**src/rtl/cache_tag_lookup_pkg.sv**
```systemverilog
// Shared geometry defaults and flush FSM state type for the tag store.
package cache_tag_lookup_pkg;

    localparam int LC3B_WORD_W    = 16;
    localparam int CACHE_WAYS     = 2;
    localparam int CACHE_SETS     = 8;
    localparam int CACHE_OFFSET_W = 4;

    typedef enum logic {
        IDLE,
        FLUSH
    } cache_flush_state_t;

endpackage

```
**src/rtl/cache_tag_lookup_plru_tree.sv**
```systemverilog
// Combinational tree pseudo-LRU: victim walk and touch update over WAYS-1 heap-ordered bits.
// A node bit of 0 points the victim walk at its left subtree, 1 at its right subtree.
module plru_tree #(
    parameter int WAYS = 2
) (
    input  logic [WAYS-2:0]         bits,
    input  logic [$clog2(WAYS)-1:0] touch_way,
    output logic [$clog2(WAYS)-1:0] victim_way,
    output logic [WAYS-2:0]         next_bits
);

    localparam int WAY_W = $clog2(WAYS);

    always_comb begin
        int   cur;
        logic b;
        victim_way = '0;
        cur        = 0;
        for (int l = 0; l < WAY_W; l++) begin
            b = 1'b0;
            for (int n = 0; n < WAYS - 1; n++) begin
                if (n == cur) b = bits[n];
            end
            victim_way[WAY_W-1-l] = b;
            cur = 2 * cur + 1 + (b ? 1 : 0);
        end
    end

    // Touching a way points every node on its path away from it.
    always_comb begin
        int   cur;
        logic b;
        next_bits = bits;
        cur       = 0;
        for (int l = 0; l < WAY_W; l++) begin
            b = touch_way[WAY_W-1-l];
            for (int n = 0; n < WAYS - 1; n++) begin
                if (n == cur) next_bits[n] = ~b;
            end
            cur = 2 * cur + 1 + (b ? 1 : 0);
        end
    end

endmodule

```
**src/rtl/cache_tag_lookup.sv**
```systemverilog
// N-way set-associative tag store: registered hit/victim lookup, valid/dirty/PLRU
// bookkeeping, line fills and a one-set-per-cycle flush sweep.
module cache_tag_lookup
    import cache_tag_lookup_pkg::*;
#(
    parameter int WAYS     = CACHE_WAYS,
    parameter int SETS     = CACHE_SETS,
    parameter int OFFSET_W = CACHE_OFFSET_W
) (
    input  logic                                            clk,
    input  logic                                            rst,
    input  logic                                            lookup_req,
    input  logic [15:0]                                     lookup_addr,
    input  logic                                            lookup_write,
    output logic                                            lookup_ready,
    output logic                                            resp_valid,
    output logic                                            resp_hit,
    output logic [$clog2(WAYS)-1:0]                         resp_way,
    output logic [$clog2(WAYS)-1:0]                         resp_victim_way,
    output logic                                            resp_victim_valid,
    output logic                                            resp_victim_dirty,
    output logic [LC3B_WORD_W-OFFSET_W-$clog2(SETS)-1:0]    resp_victim_tag,
    input  logic                                            fill_req,
    input  logic [15:0]                                     fill_addr,
    input  logic [$clog2(WAYS)-1:0]                         fill_way,
    input  logic                                            fill_dirty,
    input  logic                                            flush_req,
    output logic                                            flush_busy
);

    localparam int WAY_W = $clog2(WAYS);
    localparam int SET_W = $clog2(SETS);
    localparam int TAG_W = LC3B_WORD_W - OFFSET_W - SET_W;

    cache_flush_state_t state_reg;
    logic [SET_W-1:0]   flush_cnt_reg;

    logic [TAG_W-1:0]   tag_reg   [SETS][WAYS];
    logic [WAYS-1:0]    valid_reg [SETS];
    logic [WAYS-1:0]    dirty_reg [SETS];
    logic [WAYS-2:0]    plru_reg  [SETS];

    logic [SET_W-1:0]   lookup_set;
    logic [TAG_W-1:0]   lookup_tag;
    logic [SET_W-1:0]   fill_set;
    logic [TAG_W-1:0]   fill_tag;
    logic               accept;
    logic [WAYS-1:0]    match;
    logic               hit;
    logic [WAY_W-1:0]   hit_way;
    logic               inv_found;
    logic [WAY_W-1:0]   inv_way;
    logic [WAY_W-1:0]   victim_way;
    logic [WAY_W-1:0]   plru_victim;
    logic [SET_W-1:0]   plru_set;
    logic [WAY_W-1:0]   plru_touch;
    logic [WAYS-2:0]    plru_next;
    logic               unused_offset;

    assign lookup_set    = lookup_addr[OFFSET_W+SET_W-1:OFFSET_W];
    assign lookup_tag    = lookup_addr[15:16-TAG_W];
    assign fill_set      = fill_addr[OFFSET_W+SET_W-1:OFFSET_W];
    assign fill_tag      = fill_addr[15:16-TAG_W];
    assign unused_offset = ^{lookup_addr[OFFSET_W-1:0], fill_addr[OFFSET_W-1:0]};

    // A fill in the same cycle takes the port, so the lookup is held off.
    assign lookup_ready = (state_reg == IDLE) && !fill_req;
    assign accept       = lookup_req && lookup_ready;
    assign flush_busy   = (state_reg == FLUSH);

    generate
        for (genvar gi = 0; gi < WAYS; gi++) begin : g_match
            assign match[gi] = valid_reg[lookup_set][gi] && (tag_reg[lookup_set][gi] == lookup_tag);
        end
    endgenerate

    always_comb begin
        hit       = |match;
        hit_way   = '0;
        inv_found = ~&valid_reg[lookup_set];
        inv_way   = '0;
        for (int w = WAYS - 1; w >= 0; w--) begin
            if (match[w])                    hit_way = WAY_W'(w);
            if (!valid_reg[lookup_set][w])   inv_way = WAY_W'(w);
        end
        victim_way = inv_found ? inv_way : plru_victim;
    end

    // Fills and lookup hits never update PLRU in the same cycle, so one tree serves both.
    assign plru_set   = fill_req ? fill_set : lookup_set;
    assign plru_touch = fill_req ? fill_way : hit_way;

    plru_tree #(
        .WAYS (WAYS)
    ) u_plru (
        .bits       (plru_reg[plru_set]),
        .touch_way  (plru_touch),
        .victim_way (plru_victim),
        .next_bits  (plru_next)
    );

    always_ff @(posedge clk) begin
        if (state_reg == IDLE && fill_req) begin
            tag_reg[fill_set][fill_way] <= fill_tag;
        end
    end

    always_ff @(posedge clk or posedge rst) begin
        if (rst) begin
            state_reg         <= IDLE;
            flush_cnt_reg     <= '0;
            resp_valid        <= 1'b0;
            resp_hit          <= 1'b0;
            resp_way          <= '0;
            resp_victim_way   <= '0;
            resp_victim_valid <= 1'b0;
            resp_victim_dirty <= 1'b0;
            resp_victim_tag   <= '0;
            for (int s = 0; s < SETS; s++) begin
                valid_reg[s] <= '0;
                dirty_reg[s] <= '0;
                plru_reg[s]  <= '0;
            end
        end else begin
            resp_valid <= accept;
            if (accept) begin
                resp_hit          <= hit;
                resp_way          <= hit_way;
                resp_victim_way   <= victim_way;
                resp_victim_valid <= valid_reg[lookup_set][victim_way];
                resp_victim_dirty <= dirty_reg[lookup_set][victim_way];
                resp_victim_tag   <= tag_reg[lookup_set][victim_way];
            end
            case (state_reg)
                IDLE: begin
                    if (fill_req) begin
                        valid_reg[fill_set][fill_way] <= 1'b1;
                        dirty_reg[fill_set][fill_way] <= fill_dirty;
                        plru_reg[fill_set]            <= plru_next;
                    end else if (accept && hit) begin
                        plru_reg[lookup_set] <= plru_next;
                        if (lookup_write) dirty_reg[lookup_set][hit_way] <= 1'b1;
                    end
                    if (flush_req) begin
                        state_reg     <= FLUSH;
                        flush_cnt_reg <= '0;
                    end
                end
                FLUSH: begin
                    valid_reg[flush_cnt_reg] <= '0;
                    dirty_reg[flush_cnt_reg] <= '0;
                    plru_reg[flush_cnt_reg]  <= '0;
                    if (flush_cnt_reg == SET_W'(SETS - 1)) begin
                        state_reg <= IDLE;
                    end else begin
                        flush_cnt_reg <= flush_cnt_reg + 1'b1;
                    end
                end
                default: state_reg <= IDLE;
            endcase
        end
    end

endmodule

```
**config.mk**
```make
export PLATFORM = ihp-sg13g2
export DESIGN_NAME = cache_tag_lookup
export DESIGN_NICKNAME = d
export VERILOG_FILES = /design/src/rtl/cache_tag_lookup_pkg.sv /design/src/rtl/cache_tag_lookup_plru_tree.sv /design/src/rtl/cache_tag_lookup.sv
export SDC_FILE = /design/constraint.sdc
export NUM_CORES = 1
export LEC_CHECK = 0
export ABC_AREA = 1
export BUFFER_PORTS_ARGS = -buffer_cell sg13g2_buf_2
export CAP_MARGIN = 15
export CORE_ASPECT_RATIO = 1.2
export CORE_MARGIN = 18
export CORE_UTILIZATION = 55
export DETAILED_ROUTE_END_ITERATION = 8
export GPL_ROUTABILITY_DRIVEN = 0
export GPL_TIMING_DRIVEN = 0
export PLACE_DENSITY = 0.75
export SYNTH_ARGS = -nofsm -noshare
export SYNTH_HDL_FRONTEND = slang
export SYNTH_SLANG_ARGS = --single-unit
export TNS_END_PERCENT = 1
```
**constraint.sdc**
```tcl
create_clock -name clk -period 2.2 [get_ports clk]
set_clock_uncertainty 0.2 [all_clocks]
set_input_delay 0.11 -clock clk [delete_from_list [all_inputs] [get_ports clk]]
set_output_delay 0.11 -clock clk [all_outputs]
set_load 0.05 [all_outputs]
```
**ihp-sg13g2_excerpts/config.mk**
```make
# From ihp-sg13g2/config.mk (excerpt)
# A value set with ?= is a default, which the design's own settings replace.
export DONT_USE_CELLS += \
sg13g2_lgcp_1 \
sg13g2_sighold \
sg13g2_slgcp_1 \
sg13g2_dfrbp_2
export IO_PLACER_V ?= Metal2
export IO_PLACER_H ?= Metal3
export MIN_ROUTING_LAYER    ?= Metal2
export MAX_ROUTING_LAYER    ?= Metal5
```
**ihp-sg13g2_excerpts/tech.lef**
```lef
# From ihp-sg13g2/lef/sg13g2_tech.lef (excerpt)
LAYER Metal2
  TYPE ROUTING ;
  DIRECTION VERTICAL ;
  PITCH 0.48 ;
  WIDTH 0.20 ;
END Metal2
LAYER Metal3
  TYPE ROUTING ;
  DIRECTION HORIZONTAL ;
  PITCH 0.42 ;
  WIDTH 0.20 ;
END Metal3
LAYER Metal4
  TYPE ROUTING ;
  DIRECTION VERTICAL ;
  PITCH 0.48 ;
  WIDTH 0.20 ;
END Metal4
LAYER Metal5
  TYPE ROUTING ;
  DIRECTION HORIZONTAL ;
  PITCH 0.42 ;
  WIDTH 0.20 ;
END Metal5
# From ihp-sg13g2/lef/sg13g2_stdcell.lef (excerpt)
SITE CoreSite
  CLASS CORE ;
  SIZE 0.48 BY 3.78 ;
END CoreSite
```
**ihp-sg13g2_excerpts/setRC.tcl**
```tcl
# From ihp-sg13g2/setRC.tcl (excerpt)
# kohm/um and pF/um, for estimates until the routed wires are extracted.
set_layer_rc -layer Metal2 -resistance 2.53519E-03 -capacitance 1.69121E-04
set_layer_rc -layer Metal3 -resistance 1.54329E-03 -capacitance 1.82832E-04
set_layer_rc -layer Metal4 -resistance 6.31424E-04 -capacitance 1.66454E-04
set_layer_rc -layer Metal5 -resistance 6.84051E-04 -capacitance 8.57431E-05
set_wire_rc -signal -resistance 2.07259E-03 -capacitance 1.73072E-04
set_wire_rc -clock -resistance 2.48603E-03 -capacitance 1.44812E-04
```
**ihp-sg13g2_excerpts/cells.lib**
```liberty
/* Excerpt of the cell library that the flow read, with its values unchanged. Cells: for some kinds
   of gate, the type with the most total area after synthesis (run 1). Some cells of the worst setup
   path after synthesis (run 1) are included. Some of that path's arcs have their delay table, in
   full. Other cells, attributes and tables are omitted. */
/* ihp-sg13g2/lib/sg13g2_stdcell_typ_1p20V_25C.lib */
library (sg13g2_stdcell_typ_1p20V_25C) {
  delay_model : table_lookup;
  capacitive_load_unit (1,pf);
  leakage_power_unit : "1pW";
  time_unit : "1ns";
  voltage_unit : "1V";
  nom_temperature : 25;
  nom_voltage : 1.2;
  operating_conditions (sg13g2_stdcell_typ_1p20V_25C) {
    process : 1;
    temperature : 25;
    voltage : 1.2;
  }
  lu_table_template (TIMING_DELAY_7x7ds1) {
    variable_1 : input_net_transition;
    variable_2 : total_output_net_capacitance;
  }
  cell (sg13g2_buf_16) {
    area : 45.36;
    pin (X) {
      direction : "output";
      function : "A";
      timing () {
        related_pin : "A";
        timing_sense : positive_unate;
        timing_type : combinational;
        cell_rise (TIMING_DELAY_7x7ds1) {
          index_1 ("0.0186, 0.0966, 0.174, 0.3294, 0.6408, 1.263, 2.5074");
          index_2 ("0.001, 0.3744, 0.624, 1.0368, 1.728, 2.88, 4.8");
          values ( \
            "0.0559696, 0.129942, 0.174003, 0.246122, 0.366899, 0.567565, 0.901839", \
            "0.09361, 0.168776, 0.212744, 0.284899, 0.405533, 0.606663, 0.940961", \
            "0.118026, 0.195208, 0.238981, 0.311206, 0.431669, 0.632459, 0.966917", \
            "0.153532, 0.234971, 0.278392, 0.350112, 0.470125, 0.670778, 1.00496", \
            "0.20233, 0.294003, 0.336776, 0.408536, 0.527923, 0.72739, 1.06152", \
            "0.267844, 0.375442, 0.419163, 0.490642, 0.60992, 0.808407, 1.14129", \
            "0.357741, 0.487835, 0.534002, 0.609052, 0.728364, 0.926306, 1.25873" \
          );
        }
      }
    }
    pin (A) {
      direction : "input";
      capacitance : 0.0170499;
    }
  }
  cell (sg13g2_dfrbpq_1) {
    area : 48.9888;
    cell_leakage_power : 510.516;
    pin (Q) {
      direction : "output";
      function : "IQ";
    }
    pin (CLK) {
      direction : "input";
      capacitance : 0.00276968;
    }
    pin (D) {
      direction : "input";
      capacitance : 0.00141962;
    }
    pin (RESET_B) {
      direction : "input";
      capacitance : 0.00508666;
    }
    ff (IQ,IQN) {
      clear : "RESET_B'";
      clocked_on : "CLK";
      next_state : "D";
    }
  }
  cell (sg13g2_nand2_1) {
    area : 7.2576;
    cell_leakage_power : 81.2456;
    pin (Y) {
      direction : "output";
      function : "!(A*B)";
    }
    pin (A) {
      direction : "input";
      capacitance : 0.00288593;
    }
    pin (B) {
      direction : "input";
      capacitance : 0.00297812;
    }
  }
  cell (sg13g2_nor2_1) {
    area : 7.2576;
    cell_leakage_power : 82.9235;
    pin (Y) {
      direction : "output";
      function : "!(A+B)";
    }
    pin (A) {
      direction : "input";
      capacitance : 0.00304068;
    }
    pin (B) {
      direction : "input";
      capacitance : 0.00291906;
    }
  }
  cell (sg13g2_nor2b_2) {
    area : 12.7008;
    pin (Y) {
      direction : "output";
      function : "!(A+!B_N)";
      timing () {
        related_pin : "B_N";
        timing_sense : positive_unate;
        timing_type : combinational;
        cell_rise (TIMING_DELAY_7x7ds1) {
          index_1 ("0.0186, 0.0966, 0.174, 0.3294, 0.6408, 1.263, 2.5074");
          index_2 ("0.001, 0.0468, 0.078, 0.1296, 0.216, 0.36, 0.6");
          values ( \
            "0.0785573, 0.213982, 0.30378, 0.452294, 0.700361, 1.11411, 1.80351", \
            "0.116584, 0.252127, 0.34221, 0.490906, 0.739416, 1.15316, 1.84362", \
            "0.14183, 0.278166, 0.368214, 0.51686, 0.765546, 1.17908, 1.86885", \
            "0.178896, 0.316831, 0.406917, 0.555457, 0.803968, 1.21797, 1.90772", \
            "0.230183, 0.372619, 0.462722, 0.611102, 0.859727, 1.27363, 1.96328", \
            "0.299348, 0.451771, 0.541562, 0.690273, 0.938432, 1.35275, 2.04218", \
            "0.39223, 0.563752, 0.653312, 0.801278, 1.05065, 1.46385, 2.15312" \
          );
        }
      }
    }
    pin (A) {
      direction : "input";
      capacitance : 0.00567165;
    }
    pin (B_N) {
      direction : "input";
      capacitance : 0.00268047;
    }
  }
  cell (sg13g2_o21ai_1) {
    area : 9.072;
    cell_leakage_power : 126.64;
    pin (Y) {
      direction : "output";
      function : "!((A1+A2)*B1)";
    }
    pin (A1) {
      direction : "input";
      capacitance : 0.00337155;
    }
    pin (A2) {
      direction : "input";
      capacitance : 0.0033406;
    }
    pin (B1) {
      direction : "input";
      capacitance : 0.00320963;
    }
  }
}
```
; Yosys cells after proc, flatten, opt, wreduce, memory -nomap -nowiden
; Memories as Yosys holds them, arrays and structs flattened.
; Index checks and enable logic that the tools add are counted.
[totals]
reg_bits = 59
mem_bits_rw = 144
input_bits = 40
output_inout_bits = 17
wordCells = 151
memories = 1
[memory_table]
columns = name, words, width, rd, rd_clocked_by_memory_dff, wr, line_no
row1 = tag_reg, 8, 18, 1, 0, 1, cache_tag_lookup.sv:38  ; logic [TAG_W-1:0] tag_reg [SETS][WAYS];
[op_classes]
addsub = 1
n_lt_le_gt_ge = 15
n_eq_ne = 8
muxes = 61
n_bitwise = 15
n_reduce_logical = 17
[op_table]
columns = op, n
row1 = $mux W16, 4
row2 = $pmux W16 S2, 2
row3 = $mux W9, 4
row4 = $and A16 B16 Y16, 2
row5 = $or A16 B16 Y16, 2
row6 = $mux W1, 20
row7 = $demux W2 S3, 3
row8 = $eq A9 B9 Y1, 2
row9 = $mux W18, 1
row10 = $bwmux W16, 1
row11 = $bwmux W8, 2
row12 = $ge A4 B4 Y1 const B, 4
row13 = $mux W8, 2
row14 = $not A16 Y16, 1
row15 = $not A3 Y4, 4
row16 = $pmux W8 S2, 1
row17 = $mux W2, 7
row18 = $bmux W2 S3, 2
row19 = $logic_and A1 B1 Y1, 12
row20 = $lt A4 B1 Y1 const B, 3
row21 = $demux W1 S3, 3
row22 = $demux W9 S1, 1
row23 = $mux W3, 3
row24 = $and A8 B8 Y8, 1
row25 = 19 further kinds, 30

; Longest topological paths before layout
; Gate-level depths: netlist (run 1).
[logic_depth]
ltp_word = 18
mapped_depth = 24
depth_no_buf = 19

; Modules after synthesis
; From an unflattened synthesis (run 1), not the netlist that was laid out.
[unflattened]
cells_unflattened = 1501
hier_area_um2 = 20958.4
[modules_own_cells]
columns = mod, instances, cells_per_inst, area_each_um2, seq_area_each_um2
row1 = cache_tag_lookup, 1, 1499, 20943.8, 9944.7
row2 = plru_tree, 1, 2, 14.5, 0.0

; Worst setup path after synthesis (run 1)
; No wires, ideal clock.
[synth_timing]
path_kind = input to register
start = input port lookup_addr[6]
end = register dirty_reg[1] (netlist bit)
setup_ps = 118
arrival_time_ps = 1504
t_required_ps = 1882
path_slack_ps = 378
cell_stages = 20
n_path_buf = 6
path_cell_list = buf_8 -> nand2_2 -> nor2b_1 -> buf_4 -> buf_8 -> nand2_1 -> nand2_1 -> nor2_1 -> a21oi_1 -> nor3_1 -> nor2b_2 -> nand2_2 -> nand2_2 -> nand3_1 -> buf_4 -> nand2_2 -> buf_8 -> buf_16 -> nand3_1 -> nand2_2
[synth_between]
elab_chain_cells = 18
word_cells_on_any_way = 30
cone_classes = order compare: 4 / eq/ne: 3 / mux: 13 / bitwise: 2 / reduce/logical: 7 / memory: 1
[synth_rtl]
columns = element, line_no
row1 = from (decl), cache_tag_lookup.sv:13  ; input logic [15:0] lookup_addr,
row2 = "parallel branches: the longest is 18 deep, another holds $mem_v2 Z8 W18", --
row3 = "to (signal, indexed assignment)", cache_tag_lookup.sv:138  ; dirty_reg[fill_set][fill_way] <= fill_dirty;
row4 = to (decl), cache_tag_lookup.sv:40  ; logic [WAYS-1:0] dirty_reg [SETS];
; Parallel ways; which one is timed is not known. The select of a mux whose other input is x is not followed.
; A chain may end at the register's enable or synchronous reset.

; Worst setup path in the final report (run 1)
[layout_timing]
start = input port lookup_addr[6]
end = register dirty_reg[2] (netlist bit)
; Same word-level chain as after synthesis.

; Use of the excerpt's cells after synthesis (run 1)
[synth_cells_by_type]
columns = cell_type, n, area_um2
row1 = dfrbpq_1, 203, 9944.7
row2 = nand2_1, 407, 2953.8
row3 = nor2_1, 176, 1277.3
row4 = o21ai_1, 137, 1242.9
row5 = buf_16, 5, 226.8
row6 = nor2b_2, 1, 12.7
row7 = other types (27), 497, 4427.9
row8 = all cells, 1426, 20086.2

; Worst setup path after synthesis (run 1), arc by arc
; No wires, ideal clock.
[synth_launch]
path_kind = input to register
port_arrival_ns = 0.1100
[synth_path_arcs]
columns = cell_type, pins, edges, input_slew_ns, fanout, load_cap_pF, arc_delay_ns, t_out_ns
row1 = buf_8, A to X, fall to fall, 0.0000, 8, 0.0426, 0.0688, 0.1788
row2 = nand2_2, B to Y, fall to rise, 0.0308, 2, 0.0088, 0.0400, 0.2188
row3 = nor2b_1, A to Y, rise to fall, 0.0332, 1, 0.0036, 0.0323, 0.2510
row4 = buf_4, A to X, fall to fall, 0.0256, 5, 0.0254, 0.0827, 0.3338
row5 = buf_8, A to X, fall to fall, 0.0343, 10, 0.0284, 0.0802, 0.4140
row6 = nand2_1, A to Y, fall to rise, 0.0267, 1, 0.0029, 0.0306, 0.4446
row7 = nand2_1, A to Y, rise to fall, 0.0273, 1, 0.0031, 0.0416, 0.4862
row8 = nor2_1, A to Y, fall to rise, 0.0319, 3, 0.0093, 0.0950, 0.5812
row9 = a21oi_1, A2 to Y, rise to fall, 0.0960, 1, 0.0030, 0.0817, 0.6629
row10 = nor3_1, A to Y, fall to rise, 0.0512, 1, 0.0027, 0.1028, 0.7658
row11 = nor2b_2, B_N to Y, rise to rise, 0.0757, 1, 0.0057, 0.1202, 0.8860
row12 = nand2_2, A to Y, rise to fall, 0.0468, 6, 0.0226, 0.0863, 0.9723
row13 = nand2_2, A to Y, fall to rise, 0.0812, 4, 0.0118, 0.0554, 1.0277
row14 = nand3_1, A to Y, rise to fall, 0.0454, 1, 0.0036, 0.0686, 1.0963
row15 = buf_4, A to X, fall to fall, 0.0585, 5, 0.0177, 0.0932, 1.1896
row16 = nand2_2, A to Y, fall to rise, 0.0298, 1, 0.0087, 0.0348, 1.2244
row17 = buf_8, A to X, rise to rise, 0.0417, 10, 0.0590, 0.0899, 1.3143
row18 = buf_16, A to X, rise to rise, 0.0432, 10, 0.0296, 0.0736, 1.3878
row19 = nand3_1, A to Y, rise to fall, 0.0225, 1, 0.0055, 0.0725, 1.4604
row20 = nand2_2, B to Y, fall to rise, 0.0769, 1, 0.0014, 0.0434, 1.5038
[synth_path_end]
arrival_time_ns = 1.5038
t_required_ns = 1.8817
path_slack_ns = 0.3779

==> metrics.md, run 1 <==
| Metric | Value |
|---|---|
| Number of distinct library cells after synthesis | 33 |
| PnR worst setup slack | 7.951 ps |
| Cell area power density | 568.7 mW/mm^2 |
| Max-fanout violation count | 0 |
| Sequential fraction of the synthesis area | 49.51% |
| Clk buf depth | 3 |
| Worst EP required | 2190 ps |
| Via density | 6.486 |
| Post-Place Worst Slack | -1079 ps |
| I/O pin cnt | 57 |
| Drt pass-1 iters | 5 |
| Post-synth top flop | dfrbpq_1 |
| Tap Cells | 0 |
| Residual DRC | 0 |
| Tot GR Track Use | 14.40% |
| Rows | 55 |
| Die Span Y | 245.3 um |
| Clock-pin transition on the worst setup and hold timing paths | 30 ps |
| Final min period | 2192 ps |
| Area of the multi-input gates | 0.008686 mm^2 |
| Xor/xnor cell area share of the yosys netlist | 0.3613% |
| Register area | 0.009945 mm^2 |
| Number of diodes | 0 |
| Slew Viols, Final | 0 |
| Slew @ Worst Pin | 645.8 ps |
| CTS tree | built |
| CP Max Fanout | 8 |
| RSZ-0062 raised after global routing | true |
| Clk Tree Root Cell | buf_8 |
| Setup-failing EPs final | 0 |
| Latest clock arrival within the worst-skew pair | 310 ps |
| Crit start category | input port |
| Post-synthesis mux area share | 0.09033% |
| Detailed Route Iter0 Violations | 1,224 |
| I/O Buffers | 40 |
| YS warnings | 1 |
| Post-DR wirelength/cell | 32.35 um |
| Area contributors post-synth | dfrbpq_1 (50%), nand2_1 (15%), nor2_1 (6.4%) |
| Die area | 0.05163 mm^2 |
| Post-synthesis simple-gate area fraction | 29.59% |
| Worst IR Drop VDD | 9.650 mV |
| Final hold viol count | 0 |
| Synth top area share | 49.51% |
| Wirelength, routed | 56,970 um |
| HP Class | input port to asynchronous set/reset pin |
| GRT overflow | 0 |
| H-tree depth | 2 |
| Share of layout cells above drive strength 1 | 12.72% |
| Initial antenna violation count | 0 |
| LEAKAGE | 884.7 nW |
| Reg2reg start | tag_reg[7][14]$_DFFE_PP_ |
| Die width | 210.5 um |
| Largest net degree at the start of global routing | 9 |
| Most frequent cell after synthesis | nand2_1 |
| Seq cells post-synth | 203 |
| Core ar. | 0.03612 mm^2 |
| Worst setup EP type | flip-flop |
| Compound-Gate Fraction of Synth Area | 12.67% |
| Max_cap viols | 0 |
| Synth top cells by count | nand2_1 (407), dfrbpq_1 (203), nor2_1 (176) |
| Area growth syn-to-layout | 20.87% |
| Setup crit start | lookup_addr[6] |
| Total number of vias | 11.42k |
| Largest family of logic cells by synthesized area | simple AND/OR/NAND/NOR gates |
| Post-DRT Antenna Nets | 0 |
| Min Hold Slack | 9.604 ps |
| Post-Synthesis Cells | 1,426 |
| Final Cycle Share | 99.64% |
| Status | finished, final reports clean |
| Crit path arrival time | 2180 ps |
| CTS Buf Count | 31 |
| NumNets Final | 1,800 |
| Syn_area_per_cell | 14.09 um^2 |
| Initial Util | 55.61% |
| Fmax | 456.2 MHz |
| CTS sink cnt | 203 |
| Max transition margin | 74.24% |
| Mapped cell area | 0.02009 mm^2 |
| HPWL Detailed | 44,910 um |
| Vias in the first global route | 10.60k |
| Largest register FFs | 144 |
| Fill cell count | 1,857 |
| First-pass GRT wire length | 82,080 um |
| Worst Path Class, Setup | input port to flip-flop |
| Synth area leader | dfrbpq_1 |
## worst max-delay path: stages
cell and delay (ps):
buf_8 80, nor2_2 100, buf_8 100, buf_4 130
nand2_2 90, buf_2 140, o21ai_1 120, nor2_1 80
nand2_2 60, xnor2_1 90, nand2_1 70, nor2_2 80
nand2_2 130, nand2_2 70, nand3_1 70, buf_4 100
nand2_2 40, buf_8 80, buf_8 90, buf_16 80
buf_4 130, nand2_2 60, nand2_1 40, nand2_1 50
## report_power, final
group	switching (mW)	internal [mW]	total, mW
combinational	1.86	1.08	2.94
sequential	0.523	7.15	7.67
clock	1.13	2.07	3.20
total	3.51	10.3	13.8
## repair_timing
action / in CTS / in global routing
hold buffers: 13 / 0
pin swaps: 12 / 6
endpoints found under the hold margin: 65 / 0
setup endpoints to repair: 62 / 85
setup buffers: 15 / 3
resized for setup: 57 / 38
## worst paths after layout
| path | to | depth (start not counted) | slack, ps |
|---|---|---|---|
| max in group asynchronous | resp_victim_tag[4]$_DFFE_PP0P_ | 5 | 1200 |
| worst min-delay path | resp_victim_dirty$_DFFE_PP0P_ | 3 | 10 |
| worst max-delay path | dirty_reg[2]$_DFFE_PP0P_ | 24 | 8 |
| min in group clk | dirty_reg[2]$_DFFE_PP0P_ | 6 | 60 |
| worst max register to register | dirty_reg[2]$_DFFE_PP0P_ | 21 | 60 |
| worst min register to register | tag_reg[4][5]$_DFFE_PP_ | 2 | 90 |
## metrics by stage
| step | power (mW) | area, um^2 | setup TNS, ps | std cells | utilization (%) |
|---|---|---|---|---|---|
| floorplan | 9.506 | 21130 | 0 | 1569 | - |
| global placement | 10.24 | 21490 | -3364 | 1609 | 59.48 |
| detailed placement | 10.45 | 22120 | -23100 | 1696 | 61.23 |
| CTS | 13.68 | 24100 | 0 | 1758 | 66.72 |
| global route | 14.28 | 24280 | -648.9 | 1761 | 67.21 |
| finish | 13.81 | 24280 | 0 | 1761 | 67.21 |
## cells by family after synthesis
family	count (synthesis)
DFF	203
and+or+nand+nor	759
buffers and inverters	185
muxes	1
AOI/OAI and AO/OA	272
xor gates and xnor gates	5
other	1
## layer usage
metal | GRT usage (%) | routed length (um) | up-vias
Metal1 | - | - | 5278
Metal2 | 36.45 | 26100 | 5338
Metal3 | 20.07 | 22540 | 775
Metal4 | 3.308 | 8128 | 31
Metal5 | 0 | 192 | -
## placed cells by master, fill, tap and decap left out, drive strengths merged
| cell | n |
|---|---|
| nand4 | 2 |
| nor2 | 188 |
| o21ai | 137 |
| a22oi | 28 |
| nor4 | 1 |
| nand3 | 88 |
| a221oi | 1 |
| buf | 267 |
| and2 | 7 |
| nand3b | 3 |
| mux2 | 1 |
| inv | 97 |
| xnor2 | 5 |
| dfrbpq | 203 |
| a21oi | 100 |
| a21o | 6 |
| nand2 | 440 |
| nor2b | 12 |
| dlygate4sd3 | 13 |
| nor3 | 11 |
| or2 | 1 |
| nand2b | 6 |
| tiehi | 144 |
## layout make-up
class,count,area share (%)
repair buffers,158,6.539
flip-flops and latches,203,40.96
plain buffers,88,4.260
multi-input cells,1037,35.77
clock buffers,34,5.904
inverters,97,2.257
tie cells,144,4.305
Note: power is estimated with default switching activity, not from simulation.
==> run 2, diff against run 1 <==
REMOVE_ABC_BUFFERS = 1   (was default)
==> run 2 against run 1 <==
Wire length decreased by 12%. Sequential power hardly changed. First-iteration DRC count shrank 31%. Global-route usage shrank 1.6 points.
==> metrics.md, run 2 (synthesized netlist as in run 1, its figures left out) <==
| Metric | Value |
|---|---|
| Kind of cell adding the most delay to the critical path | buffers and inverters |
| Worst EP required | 2160 ps |
| Worst IR Drop VDD | 10.85 mV |
| Setup-failing EPs final | 0 |
| Fill cell count | 1,869 |
| GRT overflow | 0 |
| Worst Path Class, Setup | flip-flop to flip-flop |
| Final min period | 2125 ps |
| Most common cell after layout, fill and taps aside | nand2_1 |
| CTS tree | built |
| Post-Place Worst Slack | -1534 ps |
| NumNets Final | 1,771 |
| Largest register FFs | 144 |
| Residual DRC | 0 |
| LEAKAGE | 906.0 nW |
| Final Cycle Share | 96.58% |
| Drt pass-1 iters | 5 |
| Latest clock arrival within the worst-skew pair | 300 ps |
| CP Max Fanout | 8 |
| Via density | 6.194 |
| Tot GR Track Use | 12.79% |
| Clk Tree Root Cell | buf_8 |
| Tap Cells | 0 |
| Number of diodes | 0 |
| Largest net degree at the start of global routing | 9 |
| Non-Filler Instances | 1,732 |
| RSZ-0062 raised after global routing | true |
| Max-fanout violation count | 0 |
| Fmax | 470.6 MHz |
| Vias in the first global route | 10.17k |
| Die Span Y | 245.3 um |
| Die width | 210.5 um |
| Die area | 0.05163 mm^2 |
| Crit-path cells | buf_2 -> nor2_1 -> buf_2 -> buf_4 -> buf_2 -> nand2_1 -> buf_2 -> buf_1 -> buf_1 -> o21ai_1 |
| Clk buf depth | 3 |
| Max_cap viols | 0 |
| CTS sink cnt | 203 |
| Final instance area | 0.02382 mm^2 |
| Total placed cells including tap cells | 1,669 |
| Max transition margin | 81.76% |
| Post-DRT Antenna Nets | 0 |
| Slew Viols, Final | 0 |
| Worst setup EP type | flip-flop |
| I/O Buffers | 48 |
| Detailed Route Iter0 Violations | 840 |
| Final hold viol count | 0 |
| Wirelength, routed | 50,310 um |
| Cell area power density | 572.1 mW/mm^2 |
| Buf/Inv on CP | 7 |
| PnR worst setup slack | 75.17 ps |
| Total number of vias | 10.73k |
| HP Class | input port to flip-flop |
| Crit path arrival time | 2080 ps |
| Most frequent cell on the critical path | buf_2 |
| Final Util | 65.93% |
| H-tree depth | 2 |
| Area growth syn-to-layout | 18.56% |
| Status | finished, final reports clean |
| Initial antenna violation count | 0 |
| Dpl cell area | 0.02157 mm^2 |
| Setup TNS | 0 ps |
| Post-DR wirelength/cell | 29.05 um |
| Most frequent cells in the layout | nand2_1 (400), dfrbpq_1 (203), nor2_1 (166) |
| Initial Util | 55.61% |
| Slew @ Worst Pin | 457.3 ps |
| First-pass GRT wire length | 75,070 um |
| CTS Buf Count | 31 |
| Share of layout cells above drive strength 1 | 12.53% |
| HPWL Detailed | 39,200 um |
| I/O pin cnt | 57 |
| Core ar. | 0.03612 mm^2 |
| Rows | 55 |
| Crit start category | flip-flop |
| CP max stage delay | 270 ps |
| Slowest CP cell | nand2_1 |
| Clock-pin transition on the worst setup and hold timing paths | 30 ps |
-- run 2: cell types whose count changed in the layout (fill, tap and decap cells not counted), sizes merged --
cell | previous run | this run
buf | 267 | 242
dlygate4sd3 | 13 | 9
-- run 2: layout make-up --
class,count,area [um^2],area share [%]
sequential,203,9945,41.76
inverter,97,549.8,2.308
timing repair buffer,217,2201,9.241
multi-input combinational,1037,8642,36.29
clock buffer,34,1433,6.019
tie,144,1045,4.388
-- run 2: worst register-to-register path, stage by stage, from the launching register on --
cell      delay (ps)
dfrbpq_1         170
buf_2            120
nor2_1            80
buf_2            110
buf_4            120
buf_2            140
nand2_1          270
buf_2            230
buf_1            200
buf_1            200
o21ai_1          140
-- run 2: per-stage QoR --
stage	hold WS (ps)	total power [mW]
global route	29.67	14.16
finish	15.47	13.63
floorplan	-5.666	9.381
global placement	68.67	10.06
detailed placement	80.95	10.30
CTS	4.463	13.52
-- run 2: report_power, final --
| group | internal [mW] | switching, mW |
|---|---|---|
| combinational | 1.03 | 1.73 |
| clock | 2.07 | 1.11 |
| sequential | 7.15 | 0.545 |
-- run 2: path summary, 6_finish.rpt --
path	from	to	slack, ps	cells after the start
max reg2reg	flush_busy$_DFF_PP0_	tag_reg[3][7]$_DFFE_PP_	80	10
min reg2reg	tag_reg[7][3]$_DFFE_PP_	tag_reg[7][3]$_DFFE_PP_	90	2
min in group asynchronous	rst	resp_way$_DFFE_PP0P_	360	4
max in group asynchronous	rst	valid_reg[1]$_DFFE_PP0P_	500	7
min	fill_addr[11]	tag_reg[5][13]$_DFFE_PP_	20	4
max	flush_busy$_DFF_PP0_	tag_reg[3][7]$_DFFE_PP_	80	10
-- run 2: repair_timing --
action	CTS	global route
endpoints found under the hold margin	35	0
resized for setup	90	29
endpoints found under the setup margin	128	75
hold buffers	9	0
setup buffers	17	10
pin swaps	11	11
-- run 2: routing by layer --
metal / GRT usage [%] / wire length [um]
Metal5: 0.1006 / 122
Metal4: 1.807 / 5371
Metal3: 19.29 / 21410
Metal2: 31.47 / 23410
==> run 3, diff against run 2 <==
RECOVER_POWER = 50   (was default)
==> run 3 against run 2 <==
Register-to-register slack about the same. Global-route usage unchanged. Via count increased by 0.73%. Highest routed layer unchanged. Sequential share of layout area increased by 0.057 points. Power decreased by 0.17%. Maximum frequency decreased by 0.90%. Largest power group unchanged. Largest cell class unchanged. Die area unchanged. Utilization decreased by 0.090 points.
==> metrics.md, run 3 (synthesized netlist as in run 1, its figures left out) <==
| Metric | Value |
|---|---|
| Total number of vias | 10.81k |
| Final Cycle Share | 97.46% |
| Reg2reg start | flush_busy$_DFF_PP0_ |
| CTS tree | built |
| Core ar. | 0.03612 mm^2 |
| CP Max Fanout | 8 |
| Worst EP required | 2160 ps |
| First-pass GRT wire length | 75,070 um |
| Post-Place Worst Slack | -1534 ps |
| HPWL Detailed | 39,200 um |
| Worst Path Class, Setup | input port to flip-flop |
| R2R Path End | tag_reg[3][7]$_DFFE_PP_ |
| CTS sink cnt | 203 |
| Most frequent cells in the layout | nand2_1 (400), dfrbpq_1 (203), nor2_1 (166) |
| Clk Tree Root Cell | buf_8 |
| Share of layout cells above drive strength 1 | 11.49% |
| PnR worst setup slack | 55.92 ps |
| Die Span Y | 245.3 um |
| Clk buf depth | 3 |
| Slew @ Worst Pin | 455.6 ps |
| Number of diodes | 0 |
| End of the critical path | tag_reg[5][6]$_DFFE_PP_ |
| Switching Fraction | 24.83% |
| H-tree depth | 2 |
| Final min period | 2144 ps |
| Dpl cell area | 0.02157 mm^2 |
| Total placed cells including tap cells | 1,669 |
| Net Sw Power | 3.378 mW |
| Max_cap viols | 0 |
| RSZ-0062 raised after global routing | true |
| Residual DRC | 0 |
| Final Util | 65.84% |
| I/O Buffers | 48 |
| Post-DR wirelength/cell | 29.09 um |
| Most common cell after layout, fill and taps aside | nand2_1 |
| Pint | 10.22 mW |
| Initial Util | 55.61% |
| Max transition margin | 81.83% |
| Vias in the first global route | 10.17k |
| Clock-pin transition on the worst setup and hold timing paths | 30 ps |
| Crit start category | input port |
| Worst setup EP type | flip-flop |
| Clock share of power | 23.4% |
| Cell area power density | 571.9 mW/mm^2 |
| Reg2reg setup slack | 90 ps |
| Slew Viols, Final | 0 |
| CTS Buf Count | 31 |
| HP Class | input port to flip-flop |
| Status | finished, final reports clean |
| Post-DRT Antenna Nets | 0 |
| Crit path arrival time | 2110 ps |
| Largest net degree at the start of global routing | 9 |
| Setup-failing EPs final | 0 |
| Die area | 0.05163 mm^2 |
| Drt pass-1 iters | 5 |
| Tot GR Track Use | 12.79% |
| Wirelength, routed | 50,380 um |
| LEAKAGE | 905.0 nW |
| Setup crit start | fill_way |
| Detailed Route Iter0 Violations | 812 |
| Final hold viol count | 0 |
| Via density | 6.239 |
| NumNets Final | 1,771 |
| Combinational share of power | 20.1% |
| Rows | 55 |
| Worst IR Drop VDD | 10.88 mV |
| GRT overflow | 0 |
| Sequential Power Share | 56.5% |
| Non-Filler Instances | 1,732 |
| Latest clock arrival within the worst-skew pair | 310 ps |
| Fmax | 466.4 MHz |
| Max-fanout violation count | 0 |
| I/O pin cnt | 57 |
| Final instance area | 0.02378 mm^2 |
| Die width | 210.5 um |
| Tap Cells | 0 |
| Reg2reg path depth | 10 |
| Largest register FFs | 144 |
| Area growth syn-to-layout | 18.40% |
| Initial antenna violation count | 0 |
-- run 3: power by group through the flow --
stage | Combinational (mW) | Sequential [mW] | Clock [mW]
3_3_place_gp | 2.37 | 7.69 | 0
3_5_place_dp | 2.59 | 7.71 | 0
6_report | 2.73 | 7.69 | 3.18
2_1_floorplan | 1.66 | 7.73 | 0
4_1_cts | 2.67 | 7.68 | 3.18
5_1_grt | 3.05 | 7.79 | 3.29
-- run 3: metrics by stage --
step	hold WS, ps	power (mW)	setup TNS [ps]
2_1_floorplan	-5.666	9.381	-37880
3_3_place_gp	68.67	10.06	-225400
3_5_place_dp	80.95	10.30	-66000
4_1_cts	4.463	13.52	-49.10
5_1_grt	29.67	14.13	-379.5
6_report	4.247	13.60	0
-- run 3: repair_timing --
item | 4_1_cts | 5_1_grt
setup endpoints to repair | 128 | 75
hold buffers | 9 | 0
pin swaps | 11 | 11
hold endpoints to repair | 35 | 0
gates resized for setup | 90 | 29
setup buffers | 17 | 10
-- run 3: per-layer routing --
metal,wire length (um),GRT usage (%)
Metal3,21280,19.29
Metal4,5536,1.807
Metal5,220,0.1006
Metal2,23340,31.47
-- run 3: layout make-up --
cell class                      instances  area (um^2)
Fill cell                            1881        12340
Sequential cell                       203         9945
Multi-Input combinational cell       1037         8642
Timing Repair Buffer                  217         2168
Clock buffer                           34         1433
Tie cell                              144         1045
Inverter                               97        549.8
-- run 3: worst min-delay path by stage --
stage                              from                      endpoint  slack, ps  cells after the start
6_report                  fill_addr[11]      tag_reg[5][13]$_DFFE_PP_          4                      4
5_1_grt                      lookup_req       plru_reg[0]$_DFFE_PP0P_         30                      5
4_1_cts                    fill_addr[6]     dirty_reg[12]$_DFFE_PP0P_          4                      6
3_5_place_dp   tag_reg[0][13]$_DFFE_PP_      tag_reg[0][13]$_DFFE_PP_         80                      2
3_3_place_gp                  flush_req  flush_cnt_reg[2]$_DFFE_PP0P_         70                      2
2_1_floorplan                 flush_req  flush_cnt_reg[2]$_DFFE_PP0P_         -6                      1
-- run 3: worst max-delay path, stage by stage --
cell and delay [ps]:
dlygate4sd3_1 340, buf_1 80, buf_1 190, inv_1 110, buf_1 180, nor2_1 150, nand2_1 230, buf_1 240
buf_1 200, buf_1 180, o21ai_1 110
